[src/rtl/elevator_emergency_pkg.sv]
// rtl/elevator_emergency_pkg.sv - shared state encoding, default constants and counter sizing helper
package elevator_emergency_pkg;

    typedef enum logic [2:0] {
        ST_IDLE        = 3'd0,
        ST_ALARM       = 3'd1,
        ST_RESET_PULSE = 3'd2,
        ST_VERIFY      = 3'd3,
        ST_FAULT       = 3'd4
    } ow_state_e;

    localparam int DEF_DEBOUNCE_CYCLES    = 4;
    localparam int DEF_RESET_PULSE_CYCLES = 2;
    localparam int DEF_VERIFY_TIMEOUT     = 8;

    // A counter that spans 0..n-1 needs $clog2(n) bits; keep at least one bit for n == 1.
    function automatic int cnt_width(input int n);
        return (n > 1) ? $clog2(n) : 1;
    endfunction

endpackage

[src/rtl/overweight_handler_if.sv]
// rtl/overweight_handler_if.sv - weight_control / sensor / actuator signal bundle
interface overweight_handler_if;
    logic weight_limit_exceeded;
    logic load_ok;
    logic weight_flip_reset;
    logic door_hold_open;
    logic motion_inhibit;
    logic alarm;
    logic fault;

    modport master (
        input  weight_limit_exceeded,
        input  load_ok,
        output weight_flip_reset,
        output door_hold_open,
        output motion_inhibit,
        output alarm,
        output fault
    );

    modport slave (
        output weight_limit_exceeded,
        output load_ok,
        input  weight_flip_reset,
        input  door_hold_open,
        input  motion_inhibit,
        input  alarm,
        input  fault
    );
endinterface

[src/rtl/level_debounce.sv]
// rtl/level_debounce.sv - accepts a level after CYCLES consecutive high samples
module level_debounce
    import elevator_emergency_pkg::*;
#(
    parameter int CYCLES = DEF_DEBOUNCE_CYCLES
) (
    input  logic clk,
    input  logic reset,
    input  logic clear,
    input  logic level,
    output logic accepted
);
    localparam int            CW   = cnt_width(CYCLES);
    localparam logic [CW-1:0] LAST = CW'(CYCLES - 1);

    logic [CW-1:0] count;

    // Count saturates at LAST so a long-held level keeps reporting accepted.
    always_ff @(posedge clk or posedge reset) begin
        if (reset) begin
            count <= '0;
        end else if (clear || !level) begin
            count <= '0;
        end else if (count != LAST) begin
            count <= count + 1'b1;
        end
    end

    assign accepted = level && (count == LAST);
endmodule

[src/rtl/overweight_handler.sv]
// rtl/overweight_handler.sv - overweight alarm / clear / verify sequencer
// Optional alarm blinking in ALARM and FAULT is enabled with `define OVERWEIGHT_BLINK_EN.
module overweight_handler
    import elevator_emergency_pkg::*;
#(
    parameter int DEBOUNCE_CYCLES    = DEF_DEBOUNCE_CYCLES,
    parameter int RESET_PULSE_CYCLES = DEF_RESET_PULSE_CYCLES,
    parameter int VERIFY_TIMEOUT     = DEF_VERIFY_TIMEOUT
) (
    input  logic                 clk,
    input  logic                 reset,
    overweight_handler_if.master bus
);
    localparam int            PW         = cnt_width(RESET_PULSE_CYCLES);
    localparam int            VW         = cnt_width(VERIFY_TIMEOUT);
    localparam logic [PW-1:0] PULSE_LAST = PW'(RESET_PULSE_CYCLES - 1);
    localparam logic [VW-1:0] VERIFY_LAST = VW'(VERIFY_TIMEOUT - 1);

    ow_state_e     state, next_state;
    logic [PW-1:0] pulse_cnt;
    logic [VW-1:0] verify_cnt;
    logic          weight_acc, load_acc;
    logic          flip_d, hold_d, inhibit_d, alarm_d, fault_d, alarm_gate;

    // Each debouncer only counts in the state that consumes it, so entry always starts from zero.
    level_debounce #(.CYCLES(DEBOUNCE_CYCLES)) u_weight_db (
        .clk      (clk),
        .reset    (reset),
        .clear    (state != ST_IDLE),
        .level    (bus.weight_limit_exceeded),
        .accepted (weight_acc)
    );

    level_debounce #(.CYCLES(DEBOUNCE_CYCLES)) u_load_db (
        .clk      (clk),
        .reset    (reset),
        .clear    (state != ST_ALARM),
        .level    (bus.load_ok),
        .accepted (load_acc)
    );

    always_ff @(posedge clk or posedge reset) begin
        if (reset) begin
            state <= ST_IDLE;
        end else begin
            state <= next_state;
        end
    end

    always_comb begin
        next_state = state;
        case (state)
            ST_IDLE: begin
                if (weight_acc) next_state = ST_ALARM;
            end
            ST_ALARM: begin
                if (!bus.weight_limit_exceeded) next_state = ST_IDLE;
                else if (load_acc)              next_state = ST_RESET_PULSE;
            end
            ST_RESET_PULSE: begin
                if (pulse_cnt == PULSE_LAST) next_state = ST_VERIFY;
            end
            ST_VERIFY: begin
                if (!bus.load_ok)                    next_state = ST_ALARM;
                else if (!bus.weight_limit_exceeded) next_state = ST_IDLE;
                else if (verify_cnt == VERIFY_LAST)  next_state = ST_FAULT;
            end
            ST_FAULT: begin
                next_state = ST_FAULT;
            end
            default: begin
                next_state = ST_IDLE;
            end
        endcase
    end

    // Outputs are decoded from next_state and registered, so they track the state register exactly.
    always_comb begin
        flip_d    = (next_state == ST_RESET_PULSE);
        hold_d    = (next_state != ST_IDLE);
        inhibit_d = (next_state != ST_IDLE);
        alarm_d   = (next_state == ST_ALARM) || (next_state == ST_FAULT);
        fault_d   = (next_state == ST_FAULT);
    end

    always_ff @(posedge clk or posedge reset) begin
        if (reset) begin
            pulse_cnt  <= '0;
            verify_cnt <= '0;
        end else begin
            if (state != ST_RESET_PULSE)  pulse_cnt <= '0;
            else if (pulse_cnt != PULSE_LAST) pulse_cnt <= pulse_cnt + 1'b1;

            if (state != ST_VERIFY)             verify_cnt <= '0;
            else if (verify_cnt != VERIFY_LAST) verify_cnt <= verify_cnt + 1'b1;
        end
    end

`ifdef OVERWEIGHT_BLINK_EN
    logic [1:0] blink_cnt;
    logic       blink_on, blink_on_d, blink_state, blink_entry;

    assign blink_state = (next_state == ST_ALARM) || (next_state == ST_FAULT);
    assign blink_entry = blink_state && (next_state != state);

    always_comb begin
        blink_on_d = 1'b1;
        if (blink_state && !blink_entry) begin
            blink_on_d = (blink_cnt == 2'd3) ? ~blink_on : blink_on;
        end
    end

    always_ff @(posedge clk or posedge reset) begin
        if (reset) begin
            blink_cnt <= 2'd0;
            blink_on  <= 1'b0;
        end else begin
            blink_on <= blink_on_d;
            if (!blink_state || blink_entry) blink_cnt <= 2'd0;
            else                             blink_cnt <= (blink_cnt == 2'd3) ? 2'd0 : blink_cnt + 2'd1;
        end
    end

    assign alarm_gate = blink_on_d;
`else
    assign alarm_gate = 1'b1;
`endif

    always_ff @(posedge clk or posedge reset) begin
        if (reset) begin
            bus.weight_flip_reset <= 1'b0;
            bus.door_hold_open    <= 1'b0;
            bus.motion_inhibit    <= 1'b0;
            bus.alarm             <= 1'b0;
            bus.fault             <= 1'b0;
        end else begin
            bus.weight_flip_reset <= flip_d;
            bus.door_hold_open    <= hold_d;
            bus.motion_inhibit    <= inhibit_d;
            bus.alarm             <= alarm_d & alarm_gate;
            bus.fault             <= fault_d;
        end
    end
endmodule

[src/flat_wrapper.sv]
// flat-port wrapper written by rule: the top's interface ports become plain ports
module overweight_handler_flat import elevator_emergency_pkg::*;
#(
    parameter int DEBOUNCE_CYCLES    = DEF_DEBOUNCE_CYCLES,
    parameter int RESET_PULSE_CYCLES = DEF_RESET_PULSE_CYCLES,
    parameter int VERIFY_TIMEOUT     = DEF_VERIFY_TIMEOUT
)
  (clk, reset, bus_weight_limit_exceeded, bus_load_ok, bus_weight_flip_reset, bus_door_hold_open, bus_motion_inhibit, bus_alarm, bus_fault);
  overweight_handler_if bus_i ();
  input  logic clk;
  input  logic reset;
  input wire logic [$bits(bus_i.weight_limit_exceeded)-1:0] bus_weight_limit_exceeded;
  input wire logic [$bits(bus_i.load_ok)-1:0] bus_load_ok;
  output wire logic [$bits(bus_i.weight_flip_reset)-1:0] bus_weight_flip_reset;
  output wire logic [$bits(bus_i.door_hold_open)-1:0] bus_door_hold_open;
  output wire logic [$bits(bus_i.motion_inhibit)-1:0] bus_motion_inhibit;
  output wire logic [$bits(bus_i.alarm)-1:0] bus_alarm;
  output wire logic [$bits(bus_i.fault)-1:0] bus_fault;
  assign bus_i.weight_limit_exceeded = bus_weight_limit_exceeded;
  assign bus_i.load_ok = bus_load_ok;
  assign bus_weight_flip_reset = bus_i.weight_flip_reset;
  assign bus_door_hold_open = bus_i.door_hold_open;
  assign bus_motion_inhibit = bus_i.motion_inhibit;
  assign bus_alarm = bus_i.alarm;
  assign bus_fault = bus_i.fault;
  overweight_handler #(.DEBOUNCE_CYCLES(DEBOUNCE_CYCLES), .RESET_PULSE_CYCLES(RESET_PULSE_CYCLES), .VERIFY_TIMEOUT(VERIFY_TIMEOUT)) u_core (.clk(clk), .reset(reset), .bus(bus_i));
endmodule
[config.mk]
export PLATFORM = ihp-sg13g2
export DESIGN_NAME = overweight_handler_flat
export DESIGN_NICKNAME = d
export VERILOG_FILES = /design/src/rtl/elevator_emergency_pkg.sv /design/src/rtl/overweight_handler_if.sv /design/src/rtl/level_debounce.sv /design/src/rtl/overweight_handler.sv /design/src/flat_wrapper.sv
export SDC_FILE = /design/constraint.sdc
export NUM_CORES = 1
export LEC_CHECK = 0
export BUFFER_PORTS_ARGS = -buffer_cell sg13g2_buf_1
export CAP_MARGIN = 20
export CORE_AREA = 30 30 93 96
export DETAILED_ROUTE_END_ITERATION = 10
export DIE_AREA = 0 0 123 126
export PLACE_DENSITY_LB_ADDON = 0.05
export SYNTH_ARGS = -nofsm -noshare
export SYNTH_HDL_FRONTEND = slang
export SYNTH_SLANG_ARGS = --single-unit
[constraint.sdc]
create_clock -name clk -period 1.7 [get_ports clk]
set_input_delay 0.255 -clock clk [delete_from_list [all_inputs] [get_ports clk]]
set_output_delay 0.255 -clock clk [all_outputs]
set_load 0.01 [all_outputs]
# Word level (Yosys, flattened, before mapping)
# Cells that the tools add are included.
# totals
ff_bits	15
latch_bits	0
ramBits	0
mem_bits_ro	0
output_inout_bits	5
memories	0
# op_classes
n_addsub	4
multipliers	0
div_mod_pow	0
order_cmp	0
n_eq_ne	16
shifts	0
mux	16
bitwise_logic	0
n_reduce_logical	13
# ops
cell	count
3-bit two-way mux	9
3-bit case mux with 5 select lines	1
3-bit by 2-bit == test with 1-bit output, second input constant	3
3-bit == test, second input constant	3
2-bit two-way mux	4
3-bit by 1-bit == test with 1-bit output, second input constant	2
3-bit by 2-bit != test with 1-bit output, second input constant	2
2-bit nonzero test	3
3-bit nonzero test	2
2-bit by 1-bit adder with 2-bit output, second input constant	2
2-bit == test, second input constant	2
2-bit != test, second input constant	2
3-bit by 1-bit adder with 3-bit output, second input constant	1
3-bit logical NOT	1
1-bit logical OR	3
3-bit by 1-bit != test with 1-bit output, second input constant	1
3-bit != test, second input constant	1
1-bit logical AND	2
1-bit logical NOT	2
1-bit two-way mux	2
1-bit adder, second input constant	1

# Logic depth before layout (Yosys ltp)
# Gate-level depths: netlist of the first run.
# depth
ltp_word	7
ltp_mapped	6

# Modules after synthesis
# A second synthesis of the first run with hierarchy kept.
# unflattened
hier_cells	65
hier_area_um2	1135.8
# by_module_without_submodules
module	instances	cells_each	area_per_inst_um2	seq_area_each_um2
overweight_handler	1	47	827.3	489.9
level_debounce	2	9	154.2	98.0

# Worst setup path after synthesis of the first run
# OpenSTA, ideal clock, no wires.
# synth_timing
path_kind	register -> register
startpoint	register u_core.state[1]
endpoint	register, netlist name u_core.bus.alarm
setup_ps	124
t_arrival_ps	683
t_required_ps	1576
setup_slack_ps	893
path_stages_with_launch	5
synth_period_minus_slack_ps	807
cell_sequence	dfrbpq_1 -> nor2b_1 -> nand4_1 -> and4_1 -> a21oi_1
# synth_via
elab_chain_cells	6
word_cells_on_any_way	16
# synth_lines
item	line_no	text
from (decl)	overweight_handler.sv:19	ow_state_e state, next_state;
from (signal assigned)	overweight_handler.sv:46	state <= next_state;
3-bit two-way mux	overweight_handler.sv:66	else if (verify_cnt == VERIFY_LAST) next_state = ST_FAULT;
3-bit two-way mux	overweight_handler.sv:65	else if (!bus.weight_limit_exceeded) next_state = ST_IDLE;
3-bit two-way mux	overweight_handler.sv:64	if (!bus.load_ok) next_state = ST_ALARM;
3-bit case mux with 5 select lines (*)	overweight_handler.sv:52	case (state)
3-bit by 1-bit == test with 1-bit output / 3-bit == test (equally long branches)	overweight_handler.sv:82	alarm_d = (next_state == ST_ALARM) || (next_state == ST_FAULT);
1-bit logical OR (*)	overweight_handler.sv:82	
via u_core.alarm_d	overweight_handler.sv:23	logic flip_d, hold_d, inhibit_d, alarm_d, fault_d, alarm_gate;
# The timed path passes the listed nets; every way through them passes the cells marked *.
# A chain may end at the register's enable or synchronous reset.

# Final worst setup path of the first run
# layout_timing
startpoint	register u_core.state[0]
endpoint	register, netlist name u_core.bus.alarm
# layout_via
word_cells_on_any_way	16
# layout_lines
item	line_no
3-bit == test (tied with other cells)	overweight_handler.sv:52
3-bit case mux with 5 select lines (*)	overweight_handler.sv:52
via u_core.next_state[1]	overweight_handler.sv:19
3-bit by 1-bit == test with 1-bit output / 3-bit == test (equally long branches)	overweight_handler.sv:82
1-bit logical OR (*)	overweight_handler.sv:82
via u_core.alarm_d	overweight_handler.sv:23
# Marks and branches as above.

==> qor.yml, run 1 <==
outcome:
  status: "finished clean"
drt:
  post_drt_wl_per_cell_um: 25.0
  drt_iter0_markers: 10
  wl_um: 1900
  routed_via_density: 6.04
  drc: 0
  via_count: 459
  ant_nets: 0
  firstDrtPassIters: 2
sta:
  finalCritPeriodShare_pct: 56.7
  finalSetupViolations: 0
  skew_ns: 0.00455
  min_period_ns: 0.964
  worstMarginPinSlew_ns: 0.248
  slew_viol_final: 0
  hold_viol: 0
  fmax_mhz: 1040
  relSlewSlack_pct: 90.1
  tns_ns: 0
  rsz0062_at_grt: "false"
  drv_fanout: 0
critical_path:
  rr_worst_depth: 6
  crit_path_start_kind: "register"
  cp.required_ns: 1.76
  path_delay_family: "flip-flops"
  worst-path-stages: 6
  crit_buf_inv: 2
  worstPathArrival_ns: 1.02
  critPathKind: "reg -> reg"
  max_stage_delay_ns: 0.25
  worstPathMaxFanout: 7
  critical_path.cell_chain: "buf_1 -> and4_1 -> a22oi_1 -> a21o_1 -> inv_1 -> a21oi_1"
  slowest_stage: "dfrbpq_1"
  endpoint_kind: "register"
place:
  dp.cells: 73
  gp_routability_congestion: 0.484
  portBuffers: 8
  place_hpwl_um: 1530
global_routing:
  grt_usage_pct: 1.86
  antenna_found_initial: 0
  grt_pass1_wl_um: 3110
  grt_pass1_vias: 506
  grt_max_degree: 9
  gr-total-overflow: 0
final_layout:
  drive_gt1_share_pct: 7.89
  final_util_pct: 30.5
  finalNonFillerCells: 76
  syn_to_final_growth_pct: 6.66
  final_net_count: 82
  insertedDiodeCount: 0
clocking:
  cts_buffer_depth: 2
  cts_setup_buffers: 0
  cts_root_buffer: "buf_2"
  tritoncts: "done"
  clock_latency_ns: 0.17
  numCtsBuffers: 3
  path_clk_slew_ns: 0.07
  clock_sinks: 14
  cts-resized-gates: 0
  htreeDepth: 1
  cts_hold_buf: 0
logic_synthesis:
  synth_compound_area_share_pct: 8.55
  synth_seq_cells: 14
  synth.area.top_cells: "dfrbpq_1 60%, a21oi_1 4.0%, nand4_1 3.8%"
  syn_avg_cell_area_um2: 17.9
  synth_mux_area_share_pct: 0
  yosys_warnings: 1
  netlist.area_leader.share_pct: 59.9
  netlist_area_um2: 1140
  synth_most_common_cell: "dfrbpq_1"
  synth-xor-area-share_pct: 0
  ys_seq_area_share_pct: 59.9
  syn_inst: 64
  synthTopCellsByCount: "14 x dfrbpq_1, 7 x inv_1, 6 x nor2_1, 5 x a21oi_1"
  synthDistinctLibCells: 21
  yosysTopAreaCell: "dfrbpq_1"
  synth_comb_area_leader: "simple AND/OR/NAND/NOR gates"
  synth_nets: 68
  synth-simple-area-share_pct: 24.9
  synth_ff_type: "dfrbpq_1"
hold_path:
  hold_class: "reg -> reg"
  hold_depth: 1
power_and_ir_drop:
  p_leak_nw: 174
  max-vdd-ir-drop_uv: 2350
  powerDensity_nw_per_um2: 503
floorplanning:
  start_util_pct: 28.6
  die_area_um2: 15500
  die_w_um: 123
  die_h_um: 126
  rows: 17
  num_tap_cells: 0
  core_region_area_um2: 4010
  io_pins: 9
flow_run:
  cap_violations: 0
[layout make-up]
cell class,instances,area (um2)
fillers,285,2790
flip-flops and latches,14,686
multi-input cells,40,383
repair buffers,11,79.8
inverters,8,45.4
clock buffers,3,27.2
[cell usage in the layout (no fill, tap or decap)]
| master | netlist | layout |
|---|---|---|
| nor2_1 | 6 | 6 |
| nand2b_1 | 1 | 1 |
| nor2b_2 | 1 | 1 |
| nor3_1 | 1 | 1 |
| nand4_1 | 4 | 4 |
| buf_2 | 0 | 3 |
| nand2_1 | 4 | 4 |
| nand3b_1 | 1 | 1 |
| buf_1 | 1 | 11 |
| inv_2 | 1 | 1 |
| nor2_2 | 1 | 1 |
| nor2b_1 | 4 | 4 |
| a21o_1 | 1 | 1 |
| nor4_1 | 2 | 2 |
| and4_1 | 2 | 2 |
| inv_1 | 7 | 7 |
| dfrbpq_1 | 14 | 14 |
| a21oi_1 | 5 | 5 |
| a22oi_1 | 2 | 2 |
| nand3_1 | 3 | 3 |
| o21ai_1 | 2 | 2 |
[worst reg2reg max path: cells and delay by family (launching register included)]
kind	cells	stage delay, ns
buf+inv	2	0.19
compound gates	3	0.25
flops	1	0.25
simple gates	1	0.17
[where the power goes]
part / switching [mW] / internal [mW]
clock network: 0.0604 / 0.0355
registers: 0.00825 / 0.468
logic: 0.0256 / 0.0161
[through the flow]
step | area (um2) | hold slack (ns) | total power, mW | worst slack (ns)
2_1_floorplan | 1140 | 0.265 | 0.517 | 0.893
3_3_place_gp | 1190 | 0.283 | 0.530 | 0.689
3_5_place_dp | 1190 | 0.289 | 0.529 | 0.682
4_1_cts | 1220 | 0.312 | 0.622 | 0.720
5_1_grt | 1220 | 0.323 | 0.638 | 0.643
6_report | 1220 | 0.305 | 0.614 | 0.736
[cell families after synthesis]
group,count (synthesis)
flops,14
compound gates,10
buf+inv,10
simple gates,30
[sequential cells by signal, indices dropped and copies added, names as in the netlist]
| register | cells |
|---|---|
| u_core.verify_cnt | 3 |
| u_core.state | 2 |
| u_core.u_load_db.count | 2 |
| u_core.u_weight_db.count | 2 |
| u_core.bus.alarm | 1 |
| u_core.bus.door_hold_open | 1 |
| u_core.bus.fault | 1 |
| u_core.bus.weight_flip_reset | 1 |
| u_core.pulse_cnt | 1 |
[layer usage]
| metal | global-route usage [%] | wire length (um) | up-vias |
|---|---|---|---|
| Metal1 | - | - | 256 |
| Metal2 | 4.99 | 1110 | 203 |
| Metal3 | 2.72 | 793 | 0 |
| Metal4 | 0 | 0 | 0 |
| Metal5 | 0 | 0 | - |
[final timing paths]
kind	from	slack, ns	end
worst max-delay path	u_core.state[0]	0.74	u_core.bus.alarm
worst min-delay path	u_core.u_weight_db.count[0]	0.30	u_core.u_weight_db.count[0]
worst max register to register	u_core.state[0]	0.74	u_core.bus.alarm
min in group asynchronous	reset	0.42	u_core.u_load_db.count[1]
worst min register to register	u_core.u_weight_db.count[0]	0.30	u_core.u_weight_db.count[0]
max in group asynchronous	reset	0.96	u_core.u_weight_db.count[1]
No activity file was read; power rests on OpenSTA's default activity.
==> run 2, diff against run 1 <==
--- a/config.mk
+++ b/config.mk
@@ -5,6 +5,7 @@
 export SDC_FILE = /design/constraint.sdc
 export NUM_CORES = 1
 export LEC_CHECK = 0
+export ABC_AREA = 1
 export BUFFER_PORTS_ARGS = -buffer_cell sg13g2_buf_1
 export CAP_MARGIN = 20
 export CORE_AREA = 30 30 93 96
==> constraint.sdc (replaced) <==
create_clock -name clk -period 0.9 [get_ports clk]
set_input_delay 0.135 -clock clk [delete_from_list [all_inputs] [get_ports clk]]
set_output_delay 0.135 -clock clk [all_outputs]
set_load 0.01 [all_outputs]
==> qor.yml, run 2 <==
critical_path:
  max_stage_delay_ns: 0.24  # about the same
  worstPathArrival_ns: 0.92  # -0.10 ns
  cp.required_ns: 0.97  # -0.79 ns
  critPathKind: "reg -> reg"
  worstPathMaxFanout: 7  # unchanged
  crit_path_start_kind: "register"
  rrSetupSlack_ns: 0.05  # -0.68 ns
  slowest_stage: "dfrbpq_2"
  critical_path.cell_chain: "inv_4 -> nand2_1 -> nor2_2 -> nand3_1 -> nand2_2 -> nand2_1 -> nand2_1 -> nor2_2"
  endpoint_kind: "register"
  crit_buf_inv: 1  # -1
  path_delay_family: "simple AND/OR/NAND/NOR gates"
  crit_top_cell: "nand2_1"
sta:
  relSlewSlack_pct: 91.4  # +1.3 points
  hold_viol: 0  # unchanged
  finalSetupViolations: 0  # unchanged
  skew_ns: 0.000835  # -0.00372 ns
  min_period_ns: 0.846  # -0.118 ns
  finalCritPeriodShare_pct: 94.0  # +37 points
  setup_slack_ns: 0.0537  # -0.682 ns
  worstMarginPinSlew_ns: 0.214  # -0.0333 ns
  hold_ws_ns: 0.164  # -0.141 ns
  fmax_mhz: 1180  # +14%
  rsz0062_at_grt: "true"
  drv_fanout: 0  # unchanged
  tns_ns: 0  # unchanged
  slew_viol_final: 0  # unchanged
flow_run:
  cap_violations: 0  # unchanged
logic_synthesis:
  synth_most_common_cell: "nand2_1"
  yosysTopAreaCell: "dfrbpq_1"
  synth-xor-area-share_pct: 0  # unchanged
  synth_comb_area_leader: "simple AND/OR/NAND/NOR gates"
  netlist.area_leader.share_pct: 56.7  # -3.2 points
  synth_nets: 86  # +26%
  synth-simple-area-share_pct: 28.3  # +3.5 points
  ys_seq_area_share_pct: 56.7  # -3.2 points
  yosys_warnings: 1  # unchanged
  synth_ff_type: "dfrbpq_1"
  syn_inst: 82  # +28%
  syn_avg_cell_area_um2: 14.8  # -17%
  synth_compound_area_share_pct: 6.75  # -1.8 points
  synthDistinctLibCells: 15  # -29%
  synth_seq_cells: 14  # unchanged
  netlist_area_um2: 1210  # +5.7%
  synth.area.top_cells: "dfrbpq_1 57%, nand2_1 13%, inv_1 6.7%"
  synth_mux_area_share_pct: 0  # unchanged
  synthTopCellsByCount: "21 x nand2_1, 15 x inv_1, 14 x dfrbpq_1, 8 x nor2_1"
global_routing:
  grt_pass1_vias: 562  # +11%
  use_metal2_pct: 4.33  # -0.66 points
  grtUsagemetal3_pct: 3.33  # +0.61 points
  grt_max_degree: 9  # unchanged
  gr-total-overflow: 0  # unchanged
  use_metal4_pct: 0  # unchanged
  antenna_found_initial: 0  # unchanged
  grt_pass1_wl_um: 3160  # +1.6%
  grt_usage_pct: 1.89  # +0.032 points
  grt-busiest-layer: "Metal2"
clocking:
  numCtsBuffers: 3  # unchanged
  cts_hold_buf: 0  # unchanged
  path_clk_slew_ns: 0.08  # about the same
  tritoncts: "done"
  clock_latency_ns: 0.17  # about the same
  cts_buffer_depth: 2  # unchanged
  cts_root_buffer: "buf_2"
  htreeDepth: 1  # unchanged
  clock_sinks: 14  # unchanged
drt:
  wl_metal4_um: 0  # unchanged
  firstDrtPassIters: 3  # +1
  routed_via_density: 5.25  # -13%
  wl_metal2_um: 1160  # +4.5%
  wl_um: 2060  # +8.3%
  post_drt_wl_per_cell_um: 20.6  # -18%
  ant_nets: 0  # unchanged
  drt_iter0_markers: 22  # +12
  via_count: 525  # +14%
  drc: 0  # unchanged
  metal3_length_um: 901  # +14%
final_layout:
  syn_to_final_growth_pct: 15.7
  design_area_um2: 1400  # +15%
  drive_gt1_share_pct: 22.0  # +14 points
  finalNonFillerCells: 100  # +32%
  num-fill-cells: 275  # -3.5%
  regMostFlops: "u_core.verify_cnt"
  final_util_pct: 34.9  # +4.5 points
  layout_commonest_cell: "nand2_1"
  insertedDiodeCount: 0  # unchanged
  mostFrequentLayoutCells: "16 x nand2_1, 15 x buf_1, 14 x inv_1"
  largest_reg_flops: 3  # unchanged
  final_net_count: 106  # +29%
power_and_ir_drop:
  netSwitchingPower_mw: 0.330  # +250%
  p_seq_share_pct: 70.7  # -6.9 points
  comb_power_share_pct: 16.7  # +9.9 points
  power_mw: 1.50  # +140%
  powerDensity_nw_per_um2: 1070  # +110%
  max-vdd-ir-drop_uv: 7970  # +240%
  sw_frac_of_total_pct: 21.9  # +6.6 points
  clkPwrFrac_pct: 12.6  # -3.0 points
  p_int_mw: 1.17  # +130%
  p_leak_nw: 165  # -5.4%
place:
  dp_slack_ns: 0.0286  # -0.653 ns
  gp_routability_congestion: 0.471  # -2.8%
  dp.cells: 92  # +26%
  place_hpwl_um: 1590  # +4.1%
  placed_area_um2: 1300  # +8.8%
  portBuffers: 8  # unchanged
floorplanning:
  die_w_um: 123  # unchanged
  die_area_um2: 15500  # unchanged
  num_tap_cells: 0  # unchanged
  start_util_pct: 30.2  # +1.6 points
  rows: 17  # unchanged
  die_h_um: 126  # unchanged
  core_region_area_um2: 4010  # unchanged
  io_pins: 9  # unchanged
outcome:
  status: "finished clean"
hold_path:
  hold_class: "in -> reg"
[run 2: cell count changes after synthesis, sizes merged, moves of 2 or more]
cell / change
and4: -2
nor4: -2
a22oi: -2
nand2: +18
nor2b: -3
a21oi: +2
nor2: +2
nand4: -4
nand3: +4
inv: +8
[run 2: final timing paths]
kind / from / endpoint / cells past startpoint
max in group asynchronous: reset / u_core.verify_cnt[0] / 3
hold / removal: bus_load_ok / u_core.u_load_db.count[0] / 3
setup / recovery: u_core.bus.fault / u_core.bus.alarm / 8
setup reg to reg: u_core.bus.fault / u_core.bus.alarm / 8
hold reg to reg: u_core.u_weight_db.count[0] / u_core.u_weight_db.count[0] / 1
min in group asynchronous: reset / u_core.state[1] / 2
[run 2: kinds of logic (layout without fill, tap and decap cells)]
logic type | after synthesis | in the layout
AND/OR/NAND/NOR | 42 | 42
AO/OA/AOI/OAI | 9 | 9
flip-flops | 14 | 14
buffers and inverters | 17 | 35
[run 2: layer usage]
metal,part of all wire (%),up-vias
Metal2,56,228
Metal1,-,297
Metal4,0,0
Metal3,44,0
Metal5,0,-
[run 2: layout make-up]
class / instances / area [um2] / share of cell area [%]
sequential: 14 / 695 / 49.6
multi-input combinational: 51 / 452 / 32.3
inverter: 16 / 94.3 / 6.74
clock buffer: 3 / 27.2 / 1.94
timing repair buffer: 16 / 132 / 9.46
[run 2: worst min-delay path: stages]
cell     delay [ns]
buf_1          0.08
nand2_1        0.06
a21oi_1        0.03
[run 2: repair_timing]
item / 4_1_cts / 5_1_grt
setup endpoints to repair: 0 / 4
setup buffers: 0 / 5
gates resized for setup: 0 / 13
[run 2: power groups by stage]
stage,Sequential (mW),Combinational (mW),Clock [mW]
after floorplan,1.08,0.138,0
after global placement,1.08,0.231,0
after detailed placement,1.08,0.229,0
after CTS,1.06,0.230,0.203
after global routing,1.07,0.290,0.224
final,1.06,0.251,0.190
==> run 3, diff against run 2 <==
--- a/config.mk
+++ b/config.mk
@@ -5,12 +5,13 @@
 export SDC_FILE = /design/constraint.sdc
 export NUM_CORES = 1
 export LEC_CHECK = 0
-export ABC_AREA = 1
-export BUFFER_PORTS_ARGS = -buffer_cell sg13g2_buf_1
+export ABC_AREA = 0
 export CAP_MARGIN = 20
 export CORE_AREA = 30 30 93 96
 export DETAILED_ROUTE_END_ITERATION = 10
 export DIE_AREA = 0 0 123 126
+export DONT_BUFFER_PORTS = 1
+export GPL_ROUTABILITY_DRIVEN = 0
 export PLACE_DENSITY_LB_ADDON = 0.05
 export SYNTH_ARGS = -nofsm -noshare
 export SYNTH_HDL_FRONTEND = slang
==> qor.yml, run 3 (synthesis gave the netlist of run 1 again) <==
hold_path:
  hold_class: "in -> reg"
place:
  place_hpwl_um: 1590  # -0.37%
  dp.cells: 74  # -20%
  portBuffers: 0  # -8
sta:
  finalSetupViolations: 0  # unchanged
  skew_ns: 0.00214  # +0.00130 ns
  fmax_mhz: 1140  # -3.4%
  finalCritPeriodShare_pct: 97.4  # +3.4 points
  worstMarginPinSlew_ns: 0.181  # -0.0334 ns
  hold_viol: 0  # unchanged
  min_period_ns: 0.876  # +0.0302 ns
  drv_fanout: 0  # unchanged
  relSlewSlack_pct: 92.8  # +1.3 points
  rsz0062_at_grt: "true"
  slew_viol_final: 0  # unchanged
final_layout:
  regMostFlops: "u_core.verify_cnt"
  largest_reg_flops: 3  # unchanged
  insertedDiodeCount: 0  # unchanged
  mostFrequentLayoutCells: "16 x buf_1, 12 x dfrbpq_1, 7 x inv_1"
  layout_commonest_cell: "buf_1"
  final_net_count: 90  # -15%
  syn_to_final_growth_pct: 12.5
  drive_gt1_share_pct: 13.1  # -8.9 points
  finalNonFillerCells: 84  # -16%
floorplanning:
  io_pins: 9  # unchanged
  die_h_um: 126  # unchanged
  rows: 17  # unchanged
  die_area_um2: 15500  # unchanged
  core_region_area_um2: 4010  # unchanged
  num_tap_cells: 0  # unchanged
  die_w_um: 123  # unchanged
  start_util_pct: 28.6  # -1.6 points
critical_path:
  endpoint_kind: "register"
  cp.required_ns: 0.96  # about the same
  crit_path_start_kind: "register"
  crit_buf_inv: 2  # +1
  slowest_stage: "dfrbpq_2"
  max_stage_delay_ns: 0.23  # about the same
  critPathKind: "reg -> reg"
  worstPathArrival_ns: 0.94  # +0.02 ns
  worstPathMaxFanout: 6  # -1
  path_delay_family: "simple AND/OR/NAND/NOR gates"
  critical_path.cell_chain: "buf_2 -> nor2b_1 -> o21ai_1 -> and4_1 -> inv_2 -> nor2_2"
global_routing:
  grt_pass1_wl_um: 3240  # +2.5%
  grt_max_degree: 9  # unchanged
  grt_usage_pct: 1.95  # +0.064 points
  antenna_found_initial: 0  # unchanged
  gr-total-overflow: 0  # unchanged
  grt_pass1_vias: 547  # -2.7%
drt:
  via_count: 501  # -4.6%
  wl_metal4_um: 76  # +76 um
  drt_iter0_markers: 22  # unchanged
  top_layer_used: "Metal4"
  firstDrtPassIters: 4  # +1
  wl_um: 2000  # -3.1%
  ant_nets: 0  # unchanged
  metal3_length_um: 894  # -0.78%
  drc: 0  # unchanged
  post_drt_wl_per_cell_um: 23.8  # +15%
  routed_via_density: 5.96  # +14%
  wl_metal2_um: 1030  # -12%
flow_run:
  cap_violations: 0  # unchanged
clocking:
  clock_sinks: 14  # unchanged
  cts_buffer_depth: 2  # unchanged
  path_clk_slew_ns: 0.08  # about the same
  htreeDepth: 1  # unchanged
  numCtsBuffers: 3  # unchanged
  tritoncts: "done"
  clock_latency_ns: 0.17  # about the same
  cts_hold_buf: 0  # unchanged
  cts_root_buffer: "buf_2"
power_and_ir_drop:
  powerDensity_nw_per_um2: 906  # -16%
  p_leak_nw: 171  # +3.6%
  power_mw: 1.17  # -22%
  max-vdd-ir-drop_uv: 2600  # -67%
outcome:
  status: "finished clean"
run 3: worst reg2reg max path, delay by kind of cell, from the launching register on:
family	cells	stage delay, ns
and+or+nand+nor	3	0.33
AOI/OAI and AO/OA	1	0.08
DFF	1	0.23
buffers and inverters	2	0.14
run 3: worst paths after layout:
kind	slack, ns	cells past startpoint	end	start
min in group asynchronous	0.24	1	u_core.state[1]	reset
max reg2reg	0.02	6	u_core.bus.weight_flip_reset	u_core.state[0]
max in group asynchronous	0.45	2	u_core.verify_cnt[1]	reset
max	0.02	6	u_core.bus.weight_flip_reset	u_core.state[0]
min reg2reg	0.31	1	u_core.u_weight_db.count[0]	u_core.u_weight_db.count[0]
min	0.14	3	u_core.u_load_db.count[0]	bus_load_ok
run 3: final cells by class:
cell class	instances	area, um2
Clock buffer	3	27.2
Fill cell	280	2720
Inverter	8	45.4
Multi-Input combinational cell	40	383
Sequential cell	14	689
Timing Repair Buffer	19	143
run 3: where the power goes:
part | switching [mW] | internal [mW]
Sequential | 0.0217 | 0.885
Combinational | 0.0417 | 0.0338
Clock | 0.118 | 0.0672
Total | 0.182 | 0.986
run 3: through the flow:
stage | worst slack (ns) | setup TNS [ns] | hold WS [ns] | utilization (%) | cell area (um2)
floorplan | 0.0930 | 0 | 0.252 | - | 1140
global placement | -0.0458 | -0.0559 | 0.286 | 30.0 | 1200
detailed placement | -0.0256 | -0.0256 | 0.289 | 30.0 | 1200
CTS | 0.00311 | 0 | 0.135 | 30.9 | 1240
global route | -0.0334 | -0.121 | 0.139 | 32.1 | 1290
finish | 0.0236 | 0 | 0.142 | 32.1 | 1290
run 3: repair_timing:
action | in CTS | in global routing
setup endpoints to repair | 2 | 6
gates cloned | 0 | 0
setup buffers | 1 | 6
pin swaps | 0 | 8
gates resized for setup | 1 | 3
run 3: layer usage:
| layer | up-vias | track usage, % |
|---|---|---|
| Metal4 | 0 | 0 |
| Metal3 | 10 | 3.02 |
| Metal1 | 272 | - |
| Metal2 | 219 | 5.05 |
| Metal5 | - | 0 |
